===== src/rtl/wave_pkg.sv =====
// Shared encodings and constants for the DDS test-tone generator and the
// frequency measurement path.
package wave_pkg;

  localparam logic [1:0] WAVE_SINE   = 2'd0;
  localparam logic [1:0] WAVE_SQUARE = 2'd1;
  localparam logic [1:0] WAVE_TRI    = 2'd2;
  localparam logic [1:0] WAVE_SAW    = 2'd3;

  localparam int unsigned F_MIN  = 1;
  localparam int unsigned F_MAX  = 100;
  // round(1e3 * 2^32 / 50e6): phase step per kHz at 50 MHz
  localparam int unsigned K_TUNE = 85899;

  localparam logic [9:0] DAC_MIDSCALE = 10'd512;

  typedef enum logic [1:0] {ST_IDLE, ST_RUN, ST_PEND} dds_state_e;

endpackage


===== src/rtl/sine_qlut.sv =====
// Quarter-wave sine magnitude ROM with registered read. Entry i holds
// round(511*sin((i+0.5)*pi/(2*DEPTH))), built at elaboration in fixed point.
module sine_qlut #(
  parameter int AW = 8
) (
  input  logic          clk,
  input  logic [AW-1:0] addr,
  output logic [8:0]    mag
);

  localparam int     DEPTH  = 1 << AW;
  localparam longint PI_Q30 = 64'sd3373259426;

  // Taylor series to x^9 in Q30; half-sample offset makes the quadrant
  // mirror exactly symmetric.
  function automatic logic [DEPTH*9-1:0] build_table();
    logic [DEPTH*9-1:0] t;
    longint x, x2, term, s, m;
    t = '0;
    for (int i = 0; i < DEPTH; i++) begin
      x    = (longint'(2 * i + 1) * PI_Q30) / longint'(4 * DEPTH);
      x2   = (x * x) >>> 30;
      s    = x;
      term = x;
      term = -((term * x2) >>> 30) / 6;  s = s + term;
      term = -((term * x2) >>> 30) / 20; s = s + term;
      term = -((term * x2) >>> 30) / 42; s = s + term;
      term = -((term * x2) >>> 30) / 72; s = s + term;
      m = (511 * s + (64'sd1 <<< 29)) >>> 30;
      if (m > 511) m = 511;
      if (m < 0)   m = 0;
      t[i*9 +: 9] = m[8:0];
    end
    return t;
  endfunction

  localparam logic [DEPTH*9-1:0] TABLE = build_table();

  always_ff @(posedge clk) begin
    mag <= TABLE[int'(addr)*9 +: 9];
  end

endmodule


===== src/rtl/wave_gen_dds.sv =====
// Phase-accumulator tone generator: frequency/waveform requests are queued
// and only take effect at phase wrap, keeping the output phase-continuous.
module wave_gen_dds #(
  parameter int          ACC_W  = 32,
  parameter int unsigned K_TUNE = wave_pkg::K_TUNE,
  parameter int unsigned F_MIN  = wave_pkg::F_MIN,
  parameter int unsigned F_MAX  = wave_pkg::F_MAX,
  parameter int          LUT_AW = 8
) (
  input  logic       clk_50m,
  input  logic       rst,
  input  logic [7:0] freq,
  input  logic       freq_valid,
  input  logic [1:0] wave_sel,
  output logic [9:0] dac_data,
  output logic       dac_valid,
  output logic       busy,
  output logic       freq_err
);

  wave_pkg::dds_state_e state;

  logic [ACC_W-1:0] acc, tw, pend_tw, tw_req;
  logic [ACC_W:0]   acc_sum;
  logic [1:0]       wsel, pend_wsel;
  logic             wrap, req_ok, req_go;

  assign tw_req  = ACC_W'(freq) * ACC_W'(K_TUNE);
  assign req_ok  = freq_valid &&
                   (freq == 8'd0 || (32'(freq) >= F_MIN && 32'(freq) <= F_MAX));
  assign req_go  = req_ok && freq != 8'd0;
  assign acc_sum = {1'b0, acc} + {1'b0, tw};
  assign wrap    = acc_sum[ACC_W];

  always_ff @(posedge clk_50m) begin
    if (rst) begin
      state     <= wave_pkg::ST_IDLE;
      acc       <= '0;
      tw        <= '0;
      wsel      <= wave_pkg::WAVE_SINE;
      pend_tw   <= '0;
      pend_wsel <= wave_pkg::WAVE_SINE;
      busy      <= 1'b0;
      freq_err  <= 1'b0;
    end else begin
      freq_err <= freq_valid && !req_ok;
      case (state)
        wave_pkg::ST_IDLE: begin
          if (req_go) begin
            tw    <= tw_req;
            wsel  <= wave_sel;
            state <= wave_pkg::ST_RUN;
          end
        end
        wave_pkg::ST_RUN: begin
          acc <= acc_sum[ACC_W-1:0];
          if (req_ok) begin
            pend_tw   <= tw_req;
            pend_wsel <= wave_sel;
            busy      <= 1'b1;
            state     <= wave_pkg::ST_PEND;
          end
        end
        default: begin
          acc <= acc_sum[ACC_W-1:0];
          if (req_ok) begin
            pend_tw   <= tw_req;
            pend_wsel <= wave_sel;
          end
          if (wrap) begin
            tw   <= pend_tw;
            wsel <= pend_wsel;
            if (pend_tw == '0) begin
              // Stop lands in IDLE; a request arriving on the same edge is
              // treated as a fresh start from IDLE rather than re-queued.
              acc   <= '0;
              busy  <= 1'b0;
              state <= wave_pkg::ST_IDLE;
              if (req_go) begin
                tw    <= tw_req;
                wsel  <= wave_sel;
                state <= wave_pkg::ST_RUN;
              end
            end else if (!req_ok) begin
              busy  <= 1'b0;
              state <= wave_pkg::ST_RUN;
            end
          end
        end
      endcase
    end
  end

  // Stage 1: LUT read alongside the phase/waveform it belongs to
  logic [LUT_AW-1:0] lut_addr;
  logic [8:0]        s1_mag;
  logic [9:0]        s1_p;
  logic [1:0]        s1_wsel;
  logic              s1_valid;

  assign lut_addr = acc[ACC_W-2] ? ~acc[ACC_W-3 -: LUT_AW] : acc[ACC_W-3 -: LUT_AW];

  sine_qlut #(.AW(LUT_AW)) u_lut (
    .clk  (clk_50m),
    .addr (lut_addr),
    .mag  (s1_mag)
  );

  always_ff @(posedge clk_50m) begin
    if (rst) begin
      s1_valid <= 1'b0;
      s1_p     <= '0;
      s1_wsel  <= wave_pkg::WAVE_SINE;
    end else begin
      s1_valid <= state != wave_pkg::ST_IDLE;
      s1_p     <= acc[ACC_W-1 -: 10];
      s1_wsel  <= wsel;
    end
  end

  // Stage 2: waveform shaping into the output register
  logic [9:0] wave_val;

  always_comb begin
    wave_val = s1_p;
    case (s1_wsel)
      wave_pkg::WAVE_SINE:
        wave_val = s1_p[9] ? wave_pkg::DAC_MIDSCALE - {1'b0, s1_mag}
                           : wave_pkg::DAC_MIDSCALE + {1'b0, s1_mag};
      wave_pkg::WAVE_SQUARE: wave_val = s1_p[9] ? 10'd0 : 10'd1023;
      wave_pkg::WAVE_TRI:    wave_val = s1_p[9] ? ~{s1_p[8:0], 1'b0} : {s1_p[8:0], 1'b0};
      default:               wave_val = s1_p;
    endcase
  end

  always_ff @(posedge clk_50m) begin
    if (rst) begin
      dac_data  <= wave_pkg::DAC_MIDSCALE;
      dac_valid <= 1'b0;
    end else begin
      dac_data  <= s1_valid ? wave_val : wave_pkg::DAC_MIDSCALE;
      dac_valid <= s1_valid;
    end
  end

endmodule

===== config.mk =====
export PLATFORM = asap7
export DESIGN_NAME = wave_gen_dds
export DESIGN_NICKNAME = d
export VERILOG_FILES = /design/src/rtl/wave_pkg.sv /design/src/rtl/sine_qlut.sv /design/src/rtl/wave_gen_dds.sv
export SDC_FILE = /design/constraint.sdc
export NUM_CORES = 1
export LEC_CHECK = 0
export BUFFER_PORTS_ARGS = -buffer_cell BUFx4_ASAP7_75t_R
export CORE_MARGIN = 1
export CORE_UTILIZATION = 45
export CORNER = BC
export CTS_CLUSTER_SIZE = 28
export DETAILED_ROUTE_END_ITERATION = 8
export GPL_TIMING_DRIVEN = 1
export PLACE_DENSITY_LB_ADDON = 0.3
export SLEW_MARGIN = 20
export SYNTH_ARGS = -nofsm -noshare
export SYNTH_HDL_FRONTEND = slang
export SYNTH_SLANG_ARGS = --single-unit
export TNS_END_PERCENT = 20

===== constraint.sdc =====
# times in ps, capacitances in fF
create_clock -name clk_50m -period 600 [get_ports clk_50m]
set_input_delay 120 -clock clk_50m [delete_from_list [all_inputs] [get_ports clk_50m]]
set_output_delay 120 -clock clk_50m [all_outputs]
set_load 1 [all_outputs]

# After elaboration in Yosys (flattened, before gate mapping)
# Index checks and enable logic that the tools add are counted.
# W data, S select, Z words.
# classes
add_sub_neg	3
mul	2
order_cmp	2
n_eq_ne	7
n_shift	1
n_mux	30
n_bitwise	5
n_reduce_logical	20
# ops
cell	count
$shiftx A2304 B32 Y9 const A	1
$mux W32	4
$pmux W32 S2	2
$mux W25	2
$add A32 B32 Y33	1
$logic_not A32 Y1	1
$mux W10	3
$pmux W10 S3	1
$mul A8 B17 Y25 const B	1
$mux W2	9
$mul A8 B4 Y12 const B	1
$add A10 B9 Y10 const A	1
$not A10 Y10	1
$sub A10 B9 Y10 const A	1
$ge A8 B1 Y1 const B	1
$le A8 B7 Y1 const B	1
$logic_not A8 Y1	1
$mux W8	1
$not A8 Y8	1
$pmux W2 S2	2
$reduce_and A4 Y1	2
$reduce_bool A8 Y1	1
$reduce_bool A2 Y1	3
$mux W1	5
other kinds (15)	23
# word_totals
ff_bits	130
in_bits	13
output_inout_bits	13
elab_cells	84

# Logic depth before layout (Yosys ltp)
# Gate-level depths: netlist of the first run.
# logic_depth
word_depth	9
depth_mapped	20
ltp_nobuf	17

# By module
# From an unflattened synthesis of the first run, not the netlist that was laid out.
# hier_totals
cells_unflattened	1515
hier_area_um2	183.650
# modules_own_cells
mod	instances	cells_each	area_each_um2	seq_area_each_um2
wave_gen_dds	1	1150	144.838	33.242
sine_qlut	1	365	38.812	2.624

# Least setup slack after synthesis of the first run
# No wires, ideal clock.
# synth_timing
path_type	input-to-reg
startpoint	input port freq[3]
endpoint	register tw[16]
setup_ps	15.2
arrival_ps	531.8
required_time_ps	584.8
slack_ps	53.0
stages	14
n_path_buf	1
cell_sequence	BUFx3 > INVx2 > FAx1 > INVx1 > FAx1 > FAx1 > XOR2x2 > AND3x1 > AO21x1 > AND3x1 > AO221x1 > XOR2x2 > OA211x2 > AO21x1
# synth_between
elab_chain_len	9
elab_cells_between_ends	16
cone_classes	mul (1); order compare (2); eq/ne (1); mux (5); reduce/logical (7)
# synth_rtl
element	line	rtl
start, declared	wave_gen_dds.sv:12	input logic [7:0] freq,
branches (longest 9 deep; another with $mul A8 B17 Y25)	n/a	
end signal, assigned	wave_gen_dds.sv:50	tw <= tw_req;
end signal, assigned	wave_gen_dds.sv:71	tw <= pend_tw;
end signal, assigned	wave_gen_dds.sv:80	tw <= tw_req;
end, declared	wave_gen_dds.sv:23	logic [ACC_W-1:0] acc, tw, pend_tw, tw_req;
# Parallel ways; which one is timed is not known. The select of a mux whose other input is x is not followed.
# A chain may end at the register's enable or synchronous reset.

# Final worst setup path of the first run
# Same ends and word-level chain as after synthesis.

==> summary.txt, run 1 <==
Run status
  – Run status: complete, no violations

Detailed routing
  – Drt total wl: 3830 µm
  – Antenna Nets Post-Route: 0
  – DR pass1 iterations: 6
  – DR DRC count: 0
  – Vias: approximately 14,000
  – DR iter-0 viols: 400
  – Wire per inst: approximately 2.3 µm
  – Vias per Instance: about 8.4

Min path
  – Worst min path class: flip-flop to flip-flop
  – Hold path start: acc[31]$_SDFFE_PP0N_

Clocking
  – Post-CTS Resized: 0
  – Clock-pin slew on the worst setup and hold paths: 12 ps
  – Total setup buffers inserted after CTS: 0
  – # clock sinks: ~120
  – Num CTS Buffers: 17
  – Root buffer cell: BUFx4
  – H-tree lvl count: 4
  – Clock Latency Late Sink: about 67 ps
  – CTS tree: built
  – Max Root-Sink Buffers: 2
  – Hold buffers post-CTS: 0

Finish
  – Fillers: ~2,000
  – Final net count: 1,518
  – # diodes: 0
  – Multi-input gate area: approximately 130 µm²
  – Fraction of layout cells with a size suffix above 1: roughly two fifths
  – Area delta synth->final: 2.85%
  – Seq. cell area: 35.9 µm²

Critical path
  – Top cell family by delay on the critical path: adder cells
  – Largest stage delay on the critical path: a little under 100 ps
  – CP endpoint kind: flip-flop
  – Crit Path Category: primary input to flip-flop
  – Crit path arrival time: between 500 and 600 ps
  – CP max-delay cell: FAx1
  – Crit Path Max Fanout: 10
  – CP most frequent cell: FAx1
  – Reg2reg start: acc[30]$_SDFFE_PP0N_
  – Critical path required time: ~650 ps
  – Critical-path cell list: BUFx4 -> INVx2 -> FAx1 -> INVx1 -> FAx1 -> FAx1 -> XOR2x2 -> AND3x1 -> AO21x1 -> AND3x1 -> AO221x1 -> XOR2x2 -> OA211x2 -> AO21x1
  – Crit start category: primary input
  – Critical path buffers and inverters: 3
  – Critical path origin: freq[3]

Logic synthesis
  – Cell with the most instances after synthesis: AO21x1
  – Sequential area share after synthesis: between 10% and 20%
  – Mapped Nets: around 1,600
  – Netlist cell types: 47
  – Avg Inst Size Synth: roughly 0.12 µm²
  – Synthesized flop and latch total: between 100 and 150
  – Top-area cell type share of the netlist area: about a fifth
  – Synth area leader: DFFHQNx1
  – Synth area leaders: DFFHQNx1, AO21x1, XNOR2x2
  – Post-Syn Area: 182 µm²
  – Warnings, synthesis: 1
  – Post-synth top cells: AO21x1, DFFHQNx1, NAND2x1
  – Post-synth top flop: DFFHQNx1
  – Cell count after synthesis: 1,547
  – Post-synthesis async set-or-reset flop share: 0%

GRT
  – Global-route wire length before repair: around 6100 µm
  – Largest net degree at the start of global routing: 50
  – Number of global-route vias before repair: between 10,000 and 15,000
  – GRT Total Usage: around a tenth
  – GRT overflow: 0

STA
  – Period utilization: 86.3%
  – Period minus WS final: 518 ps
  – Actual slew at the worst max-slew pin: ~160 ps
  – Clock Skew: around 9.5 ps
  – Pins Over Slew Limit: 0
  – Slew HR: around 50%
  – RSZ-0062 raised after global routing: false
  – Setup WS post-layout: slightly above 80 ps
  – Fmax: between 1500 and 2000 MHz
  – Total negative setup slack: 0 ps
  – Fin. Hold Viols: 0
  – Setup Viol. Count Final: 0

Die
  – Die ar.: a little under 500 µm²
  – Initial Util: a little under half
  – Die width: 22.1 µm
  – Core area: ~400 µm²
  – Row cnt: 74
  – Io pins: 26
  – Die Y: ~22 µm

Placed design
  – Port bufs: 25
  – HPWL Detailed: between 2000 and 3000 µm
  – Gpl congestion: 0.594
  – Setup Slack @ Placement: 11.5 ps

Power and ir drop
  – LEAKAGE: ~0.14 µW
  – Pwr/cell area: roughly 7300 nW/µm²
  – Max IR drop VDD: about 2.8 mV

Run
  – Max-Cap Viols: 0
worst paths after layout:
path	cells after the start	slack [ps]	to
setup / recovery	14	82	tw[16]$_SDFFE_PP0P_
setup reg to reg	10	234	u_lut.mag[0]$_DFF_P_
hold / removal	1	38	s1_p[9]$_SDFF_PP0_
hold reg to reg	1	38	s1_p[9]$_SDFF_PP0_
where the power goes:
group	internal [µW]	leakage, µW	switching [µW]
clock	232	0.00534	154
combinational	314	0.112	289
sequential	344	0.0201	34.5
final cells by class:
| type | instances | area share (%) |
|---|---|---|
| Tap cell | 148 | 2.30 |
| Clock buffer | 21 | 2.45 |
| Clock inverter | 11 | 0.934 |
| Sequential cell | 123 | 19.1 |
| Inverter | 112 | 2.68 |
| Multi-Input combinational cell | 1193 | 70.6 |
| Timing Repair Buffer | 36 | 1.91 |
metrics by stage:
stage / total power (µW) / area (µm²) / cells / hold WS (ps) / util (%)
5_1_grt: 1410 / 187 / 1644 / 39.4 / 46.7
6_report: 1370 / 187 / 1644 / 38.0 / 46.7
3_3_place_gp: 984 / 181 / 1611 / 40.3 / 45.1
4_1_cts: 1370 / 187 / 1644 / 38.1 / 46.7
2_1_floorplan: 940 / 182 / 1547 / 37.5 / -
3_5_place_dp: 989 / 181 / 1612 / 40.3 / 45.1
placed cells by master (no fill, tap or decap), types with 39 or more instances in the layout:
| cell | synthesis | final |
|---|---|---|
| OR3x1 | 51 | 51 |
| OA21x2 | 76 | 76 |
| AO21x1 | 169 | 169 |
| OAI21x1 | 45 | 45 |
| NAND2x1 | 115 | 115 |
| MAJx2 | 41 | 41 |
| NOR2x1 | 50 | 50 |
| XOR2x2 | 64 | 64 |
| XNOR2x2 | 90 | 90 |
| AND2x2 | 103 | 103 |
| OA211x2 | 73 | 73 |
| INVx1 | 106 | 106 |
| OR2x2 | 39 | 39 |
| AND3x1 | 66 | 66 |
| DFFHQNx1 | 123 | 123 |
sequential cells by signal, indices dropped and copies added (netlist names):
register and cells:
pend_tw 25, state 2, s1_p 10, acc 32
dac_valid 1, pend_wsel 2, u_lut.mag 9, freq_err 1
tw 25, dac_data 10, wsel 2, s1_wsel 2
s1_valid 1, busy 1
cells by family (layout without fill, tap and decap cells):
| family | after synthesis | in the layout | share of synthesized area (%) |
|---|---|---|---|
| flip-flops | 123 | 123 | 19.7 |
| buffers and inverters | 231 | 180 | 7.72 |
| AND/OR/NAND/NOR | 474 | 474 | 23.3 |
| adder cells (fa/ha/maj) | 63 | 63 | 5.42 |
| XOR/XNOR | 157 | 157 | 13.8 |
| AO/OA/AOI/OAI | 499 | 499 | 30.0 |
per-layer routing:
layer | wire length, µm | up-vias | track usage, %
M1 | - | 5247 | -
M2 | 1640 | 7699 | 25.0
M3 | 1830 | 788 | 18.0
M4 | 321 | 58 | 1.64
M5 | 42 | 0 | 1.09
M6 | 0 | 0 | 0
M7 | 0 | - | 0
Power figures use the tool's default switching activity.
==> run 2: changes to the inputs <==
Settings changed: MAX_ROUTING_LAYER set to M5.
==> run 2 against run 1 <==
Net effect:
- via count decreased by 1.4%
- critical path depth unchanged
- sequential power about the same
- fmax is 4.3% lower
- register-to-register slack improved by 17 ps
- clock skew is 1.7 ps lower
- wire length rose by 0.34%
- critical endpoint unchanged
==> summary.txt, run 2 (same netlist as run 1, synthesis figures left out) <==
Die
  – Die ar.: 489 µm² (unchanged)
  – Initial Util: 45.4% (unchanged)
  – Row cnt: 74 (unchanged)
  – Core area: 401 µm² (unchanged)
  – Die width: 22.1 µm (unchanged)
  – Die Y: 22.1 µm (unchanged)
  – Io pins: 26 (unchanged)

STA
  – Fin. Hold Viols: 0 (unchanged)
  – Setup Viol. Count Final: 0 (unchanged)
  – Fmax: 1850 MHz (-4.3%)
  – Pins Over Slew Limit: 0 (unchanged)
  – Clock Skew: 7.71 ps (-1.75 ps)
  – Period utilization: 90.2% (+3.9 points)
  – Worst hold slack: 41.0 ps (+3.05 ps)
  – Actual slew at the worst max-slew pin: 165 ps (+2.73 ps)
  – RSZ-0062 raised after global routing: false
  – Period minus WS final: 541 ps (+23.5 ps)
  – Slew HR: 48.3% (-0.85 points)

Finish
  – Seq. cell area: 35.9 µm² (unchanged)
  – Fillers: 2,042 (+0.74%)
  – Final net count: 1,518 (unchanged)
  – Top reg by flops: acc
  – Final core occ: 46.6% (-0.14 points)
  – # diodes: 0 (unchanged)
  – Top flop regs: acc (32), pend_tw (25), tw (25)
  – Largest register FFs: 32 (unchanged)
  – Final cell count without fillers: 1,644 (unchanged)
  – Fraction of layout cells with a size suffix above 1: 38.8% (unchanged)
  – Area delta synth->final: 2.54%
  – Leading cell type in the layout, fill and taps excluded: AO21x1
  – Multi-input gate area: 132 µm² (unchanged)
  – Most frequent cells in the layout: AO21x1, DFFHQNx1, NAND2x1, INVx1, AND2x2

Detailed routing
  – Wire per inst: 2.34 µm (+0.34%)
  – Vias: 13,600 (-1.4%)
  – Antenna Nets Post-Route: 0 (unchanged)
  – Vias per Instance: 8.27 (-1.4%)
  – DR pass1 iterations: 5 (-1)
  – Drt total wl: 3850 µm (+0.34%)
  – DR iter-0 viols: 437 (+9.3%)
  – DR DRC count: 0 (unchanged)

Power and ir drop
  – Max IR drop VDD: 2.91 mV (+3.8%)
  – Pwr/cell area: 7210 nW/µm² (-1.2%)
  – LEAKAGE: 0.137 µW (-0.29%)

Placed design
  – Gpl congestion: 0.653 (+9.8%)
  – Port bufs: 25 (unchanged)
  – Placed cells: 1,611 (-0.062%)
  – HPWL Detailed: 2810 µm (-0.11%)

Critical path
  – CP most frequent cell: FAx1
  – Critical-path cell list: BUFx4 -> INVx2 -> FAx1 -> INVx1 -> FAx1 -> FAx1 -> XOR2x2 -> AND3x1 -> AO21x1 -> AND3x1 -> AO221x1 -> XOR2x2 -> OA211x2 -> AO21x1
  – Top cell family by delay on the critical path: adder cells
  – Critical path buffers and inverters: 3 (unchanged)
  – Crit Path Category: primary input to flip-flop
  – Worst r2r dst: acc[19]$_SDFFE_PP0N_
  – R2R setup slack: 251 ps (+17 ps)
  – Critical path required time: 654 ps (about the same)
  – Crit path arrival time: 595 ps (+23 ps)
  – CP max-delay cell: FAx1
  – Largest stage delay on the critical path: 98 ps (about the same)
  – Crit Path Max Fanout: 15 (+5)
  – Cells on worst reg2reg path: 8 (-2)
  – CP endpoint kind: flip-flop
  – Reg2reg start: acc[22]$_SDFFE_PP0N_
  – Crit start category: primary input

GRT
  – GRT Total Usage: 12.3% (+2.9 points)
  – GRT overflow: 0 (unchanged)
  – Global-route wire length before repair: 6070 µm (about the same)
  – Largest net degree at the start of global routing: 51 (+2.0%)
  – Number of global-route vias before repair: 11,900 (-1.3%)

Min path
  – Hold-critical path depth: 1 (unchanged)
  – Hold Crit Endpoint: acc[11]$_SDFFE_PP0N_
  – Hold path start: acc[11]$_SDFFE_PP0N_
  – Worst min path class: flip-flop to flip-flop

Clocking
  – CTS tree: built
  – # clock sinks: 123 (unchanged)
  – Total setup buffers inserted after CTS: 0 (unchanged)
  – Clock Latency Late Sink: 66 ps (about the same)
  – Hold buffers post-CTS: 0 (unchanged)
  – Root buffer cell: BUFx4
  – Post-CTS Resized: 0 (unchanged)
  – Num CTS Buffers: 17 (unchanged)
  – Max Root-Sink Buffers: 2 (unchanged)
  – H-tree lvl count: 4 (unchanged)
  – Clock-pin slew on the worst setup and hold paths: 12 ps (about the same)

Run
  – Max-Cap Viols: 0 (unchanged)

Run status
  – Run status: complete, no violations
==> run 2: worst reg2reg max path, stage delays in order (launching register included) <==
cell      delay, ps
DFFHQNx1         83
MAJx2            42
MAJx2            22
MAJx2            24
OR4x1            27
OA211x2          39
NAND2x2          55
OA21x2           43
OAI22x1           9
==> run 2: worst max-delay path by stage <==
| stage | start | endpoint | slack (ps) | cells past startpoint |
|---|---|---|---|---|
| after global placement | freq[3] | tw[16]$_SDFFE_PP0P_ | -3 | 14 |
| final | freq[3] | tw[16]$_SDFFE_PP0P_ | 59 | 14 |
| after floorplan | freq[3] | tw[16]$_SDFFE_PP0P_ | 53 | 14 |
| after detailed placement | freq[3] | tw[16]$_SDFFE_PP0P_ | -8 | 14 |
| after CTS | freq[3] | tw[16]$_SDFFE_PP0P_ | 59 | 14 |
| after global routing | freq[3] | tw[16]$_SDFFE_PP0P_ | 38 | 14 |
==> run 2: power by group <==
part / leakage (µW) / internal [µW] / switching (µW)
Combinational: 0.112 / 314 / 288
Clock: 0.00494 / 220 / 146
Sequential: 0.0201 / 344 / 34.7
==> run 2: routing by layer <==
| metal | track usage, % | wire length (µm) | vias to the layer above |
|---|---|---|---|
| M1 | - | - | 5248 |
| M2 | 24.7 | 1650 | 7536 |
| M3 | 18.1 | 1820 | 768 |
| M4 | 1.91 | 330 | 52 |
| M5 | 1.10 | 39 | 0 |
| M6 | - | 0 | 0 |
| M7 | - | 0 | - |
==> run 2: metrics by stage <==
step                      setup slack, ps  total power [µW]  cell area, µm²  setup TNS, ps
after floorplan                      53.0               940             182              0
final                                58.5              1350             187              0
after global routing                 38.5              1390             187              0
after detailed placement            -8.45               989             181          -8.45
after global placement              -2.95               983             181          -2.95
after CTS                            58.5              1350             187              0
==> run 2: area by class of cell <==
type	count	area share [%]
multi-input combinational	1193	70.8
sequential	123	19.2
inverter	112	2.69
clock buffer	22	2.39
tap	148	2.31
timing repair buffer	36	1.91
clock inverter	10	0.710
==> run 3: changes to the inputs <==
Settings changed: CORE_UTILIZATION 45 to 50.
==> run 3 against run 2 <==
Net effect:
- worst hold slack lost 4.9 ps
- core utilization rose by 5.5 points
- via count down 0.28%
- wire length fell by 0.57%
- clock skew down 3.0 ps
- register-to-register slack is essentially flat
- total power is 6.3% higher
- sequential power barely moved
- sequential cell count did not move
- combinational power about the same
- sequential share of layout area fell by 0.086 points
- fmax grew 8.7%
- largest cell class unchanged
==> summary.txt, run 3 (same netlist as run 1, synthesis figures left out) <==
Finish
  – Fillers: 1,890 (-7.4%)
  – # diodes: 0 (unchanged)
  – Final cell count without fillers: 1,636 (-0.49%)
  – Most frequent cells in the layout: AO21x1, DFFHQNx1, NAND2x1, INVx1, AND2x2
  – Top flop regs: acc (32), pend_tw (25), tw (25)
  – Fraction of layout cells with a size suffix above 1: 38.8% (unchanged)
  – Seq. cell area: 35.9 µm² (unchanged)
  – Multi-input gate area: 132 µm² (unchanged)
  – Leading cell type in the layout, fill and taps excluded: AO21x1
  – Final net count: 1,518 (unchanged)
  – Area delta synth->final: 3.01%
  – Top reg by flops: acc
  – Largest register FFs: 32 (unchanged)

Critical path
  – Crit Path Max Fanout: 29 (+14)
  – Critical path buffers and inverters: 5 (+2)
  – Reg2reg start: acc[22]$_SDFFE_PP0N_
  – CP max-delay cell: FAx1
  – Largest stage delay on the critical path: 107 ps (+9 ps)
  – Critical-path cell list: BUFx4 -> INVx2 -> FAx1 -> XNOR2x2 -> INVx1 -> FAx1 -> INVx1 -> FAx1 -> INVx1 -> OA211x2 -> OAI21x1 -> MAJx2 -> AOI21x1 -> AO21x1 -> XOR2x2 -> AO21x2
  – Crit path arrival time: 548 ps (-48 ps)
  – Crit start category: primary input
  – Critical path required time: 650 ps (-4 ps)
  – Crit Path Category: primary input to flip-flop
  – CP endpoint kind: flip-flop
  – Top cell family by delay on the critical path: adder cells
  – Critical path origin: freq[5]

Detailed routing
  – Vias per Instance: 8.29 (+0.21%)
  – Wire per inst: 2.34 µm (about the same)
  – Antenna Nets Post-Route: 0 (unchanged)
  – DR pass1 iterations: 4 (-1)
  – DR DRC count: 0 (unchanged)
  – Drt total wl: 3820 µm (-0.57%)
  – Vias: 13,600 (-0.28%)
  – DR iter-0 viols: 482 (+10%)

STA
  – Actual slew at the worst max-slew pin: 189 ps (+23.2 ps)
  – Pins Over Slew Limit: 0 (unchanged)
  – Period utilization: 83.0% (-7.2 points)
  – Slew HR: 41.1% (-7.3 points)
  – Setup Viol. Count Final: 0 (unchanged)
  – Fin. Hold Viols: 0 (unchanged)
  – RSZ-0062 raised after global routing: false
  – Setup WS post-layout: 102 ps (+43.4 ps)
  – Clock Skew: 4.72 ps (-3.00 ps)
  – Total negative setup slack: 0 ps (unchanged)
  – Fmax: 2010 MHz (+8.7%)
  – Worst hold slack: 36.2 ps (-4.86 ps)
  – Period minus WS final: 498 ps (-43.4 ps)

GRT
  – Grt M2 use: 23.1% (-1.6 points)
  – Largest net degree at the start of global routing: 50 (-2.0%)
  – Number of global-route vias before repair: 12,200 (+1.8%)
  – Global-route wire length before repair: 6000 µm (-1.2%)
  – M4 GRT Util: 1.73% (-0.18 points)
  – M3 Track Usage GR: 22.7% (+4.6 points)
  – Most Used Layer, Global Route: M2
  – GRT overflow: 0 (unchanged)
  – GRT Total Usage: 13.3% (+1.1 points)

Die
  – Die width: 21.1 µm (-4.7%)
  – Row cnt: 70 (-5.4%)
  – Io pins: 26 (unchanged)
  – Core area: 360 µm² (-10%)
  – Die Y: 21.1 µm (-4.7%)
  – Initial Util: 50.6% (+5.2 points)
  – Die ar.: 445 µm² (-9.1%)

Run
  – Max-Cap Viols: 0 (unchanged)

Clocking
  – Hold buffers post-CTS: 0 (unchanged)
  – CTS tree: built
  – Clock-pin slew on the worst setup and hold paths: 11 ps (about the same)
  – # clock sinks: 123 (unchanged)
  – Max Root-Sink Buffers: 2 (unchanged)
  – Clock Latency Late Sink: 63 ps (-4 ps)
  – Root buffer cell: BUFx4
  – H-tree lvl count: 4 (unchanged)
  – Post-CTS Resized: 0 (unchanged)
  – Total setup buffers inserted after CTS: 0 (unchanged)
  – Num CTS Buffers: 17 (unchanged)

Power and ir drop
  – LEAKAGE: 0.138 µW (+1.2%)
  – Final Power: 1430 µW (+6.3%)
  – Max IR drop VDD: 2.80 mV (-3.6%)
  – Pwr/cell area: 7630 nW/µm² (+5.8%)

Placed design
  – Placed cells: 1,603 (-0.50%)
  – HPWL Detailed: 2770 µm (-1.6%)
  – Gpl congestion: 0.646 (-1.0%)
  – Setup Slack @ Placement: 45.8 ps (+54.3 ps)
  – Port bufs: 25 (unchanged)

Run status
  – Run status: complete, no violations

Min path
  – Hold path start: wsel[1]$_SDFFE_PP0P_
  – Worst min path class: flip-flop to flip-flop
run 3: cell count changes in the layout (fill, tap and decap cells not counted):
| cell | delta |
|---|---|
| INVx3 | -3 |
| BUFx6f | -1 |
| BUFx10 | +1 |
| INVx5 | -1 |
| BUFx24 | +4 |
| INVx6 | +2 |
| CKINVDCx5p33 | -2 |
run 3: through the flow:
| stage | cell area (µm²) | util [%] |
|---|---|---|
| 2_1_floorplan | 182 | - |
| 3_3_place_gp | 181 | 50.1 |
| 3_5_place_dp | 181 | 50.1 |
| 4_1_cts | 187 | 52.0 |
| 5_1_grt | 188 | 52.1 |
| 6_report | 188 | 52.1 |
run 3: cell type report:
type                    instances  share of cell area (%)
well taps                     140                    2.18
clock inverters                 6                   0.318
flip-flops and latches        123                    19.1
multi-input cells            1193                    70.5
inverters                     112                    2.68
clock buffers                  26                    3.31
repair buffers                 36                    1.93
run 3: metal layers:
metal | wire [µm] | vias to the layer above
M4 | 312 | 70
M2 | 1400 | 7479
M5 | 62 | 0
M6 | 0 | 0
M7 | 0 | -
M1 | - | 5248
M3 | 2050 | 769
run 3: power by group:
part,internal (µW),switching (µW)
registers,344,34.5
logic,316,287
clock network,304,146
run 3: worst paths after layout:
path / endpoint / slack (ps) / cells past startpoint
worst max register to register: tw[5]$_SDFFE_PP0P_ / 250 / 9
worst min register to register: s1_wsel[1]$_SDFF_PP0_ / 36 / 1
worst max-delay path: tw[15]$_SDFFE_PP0P_ / 102 / 16
worst min-delay path: s1_wsel[1]$_SDFF_PP0_ / 36 / 1
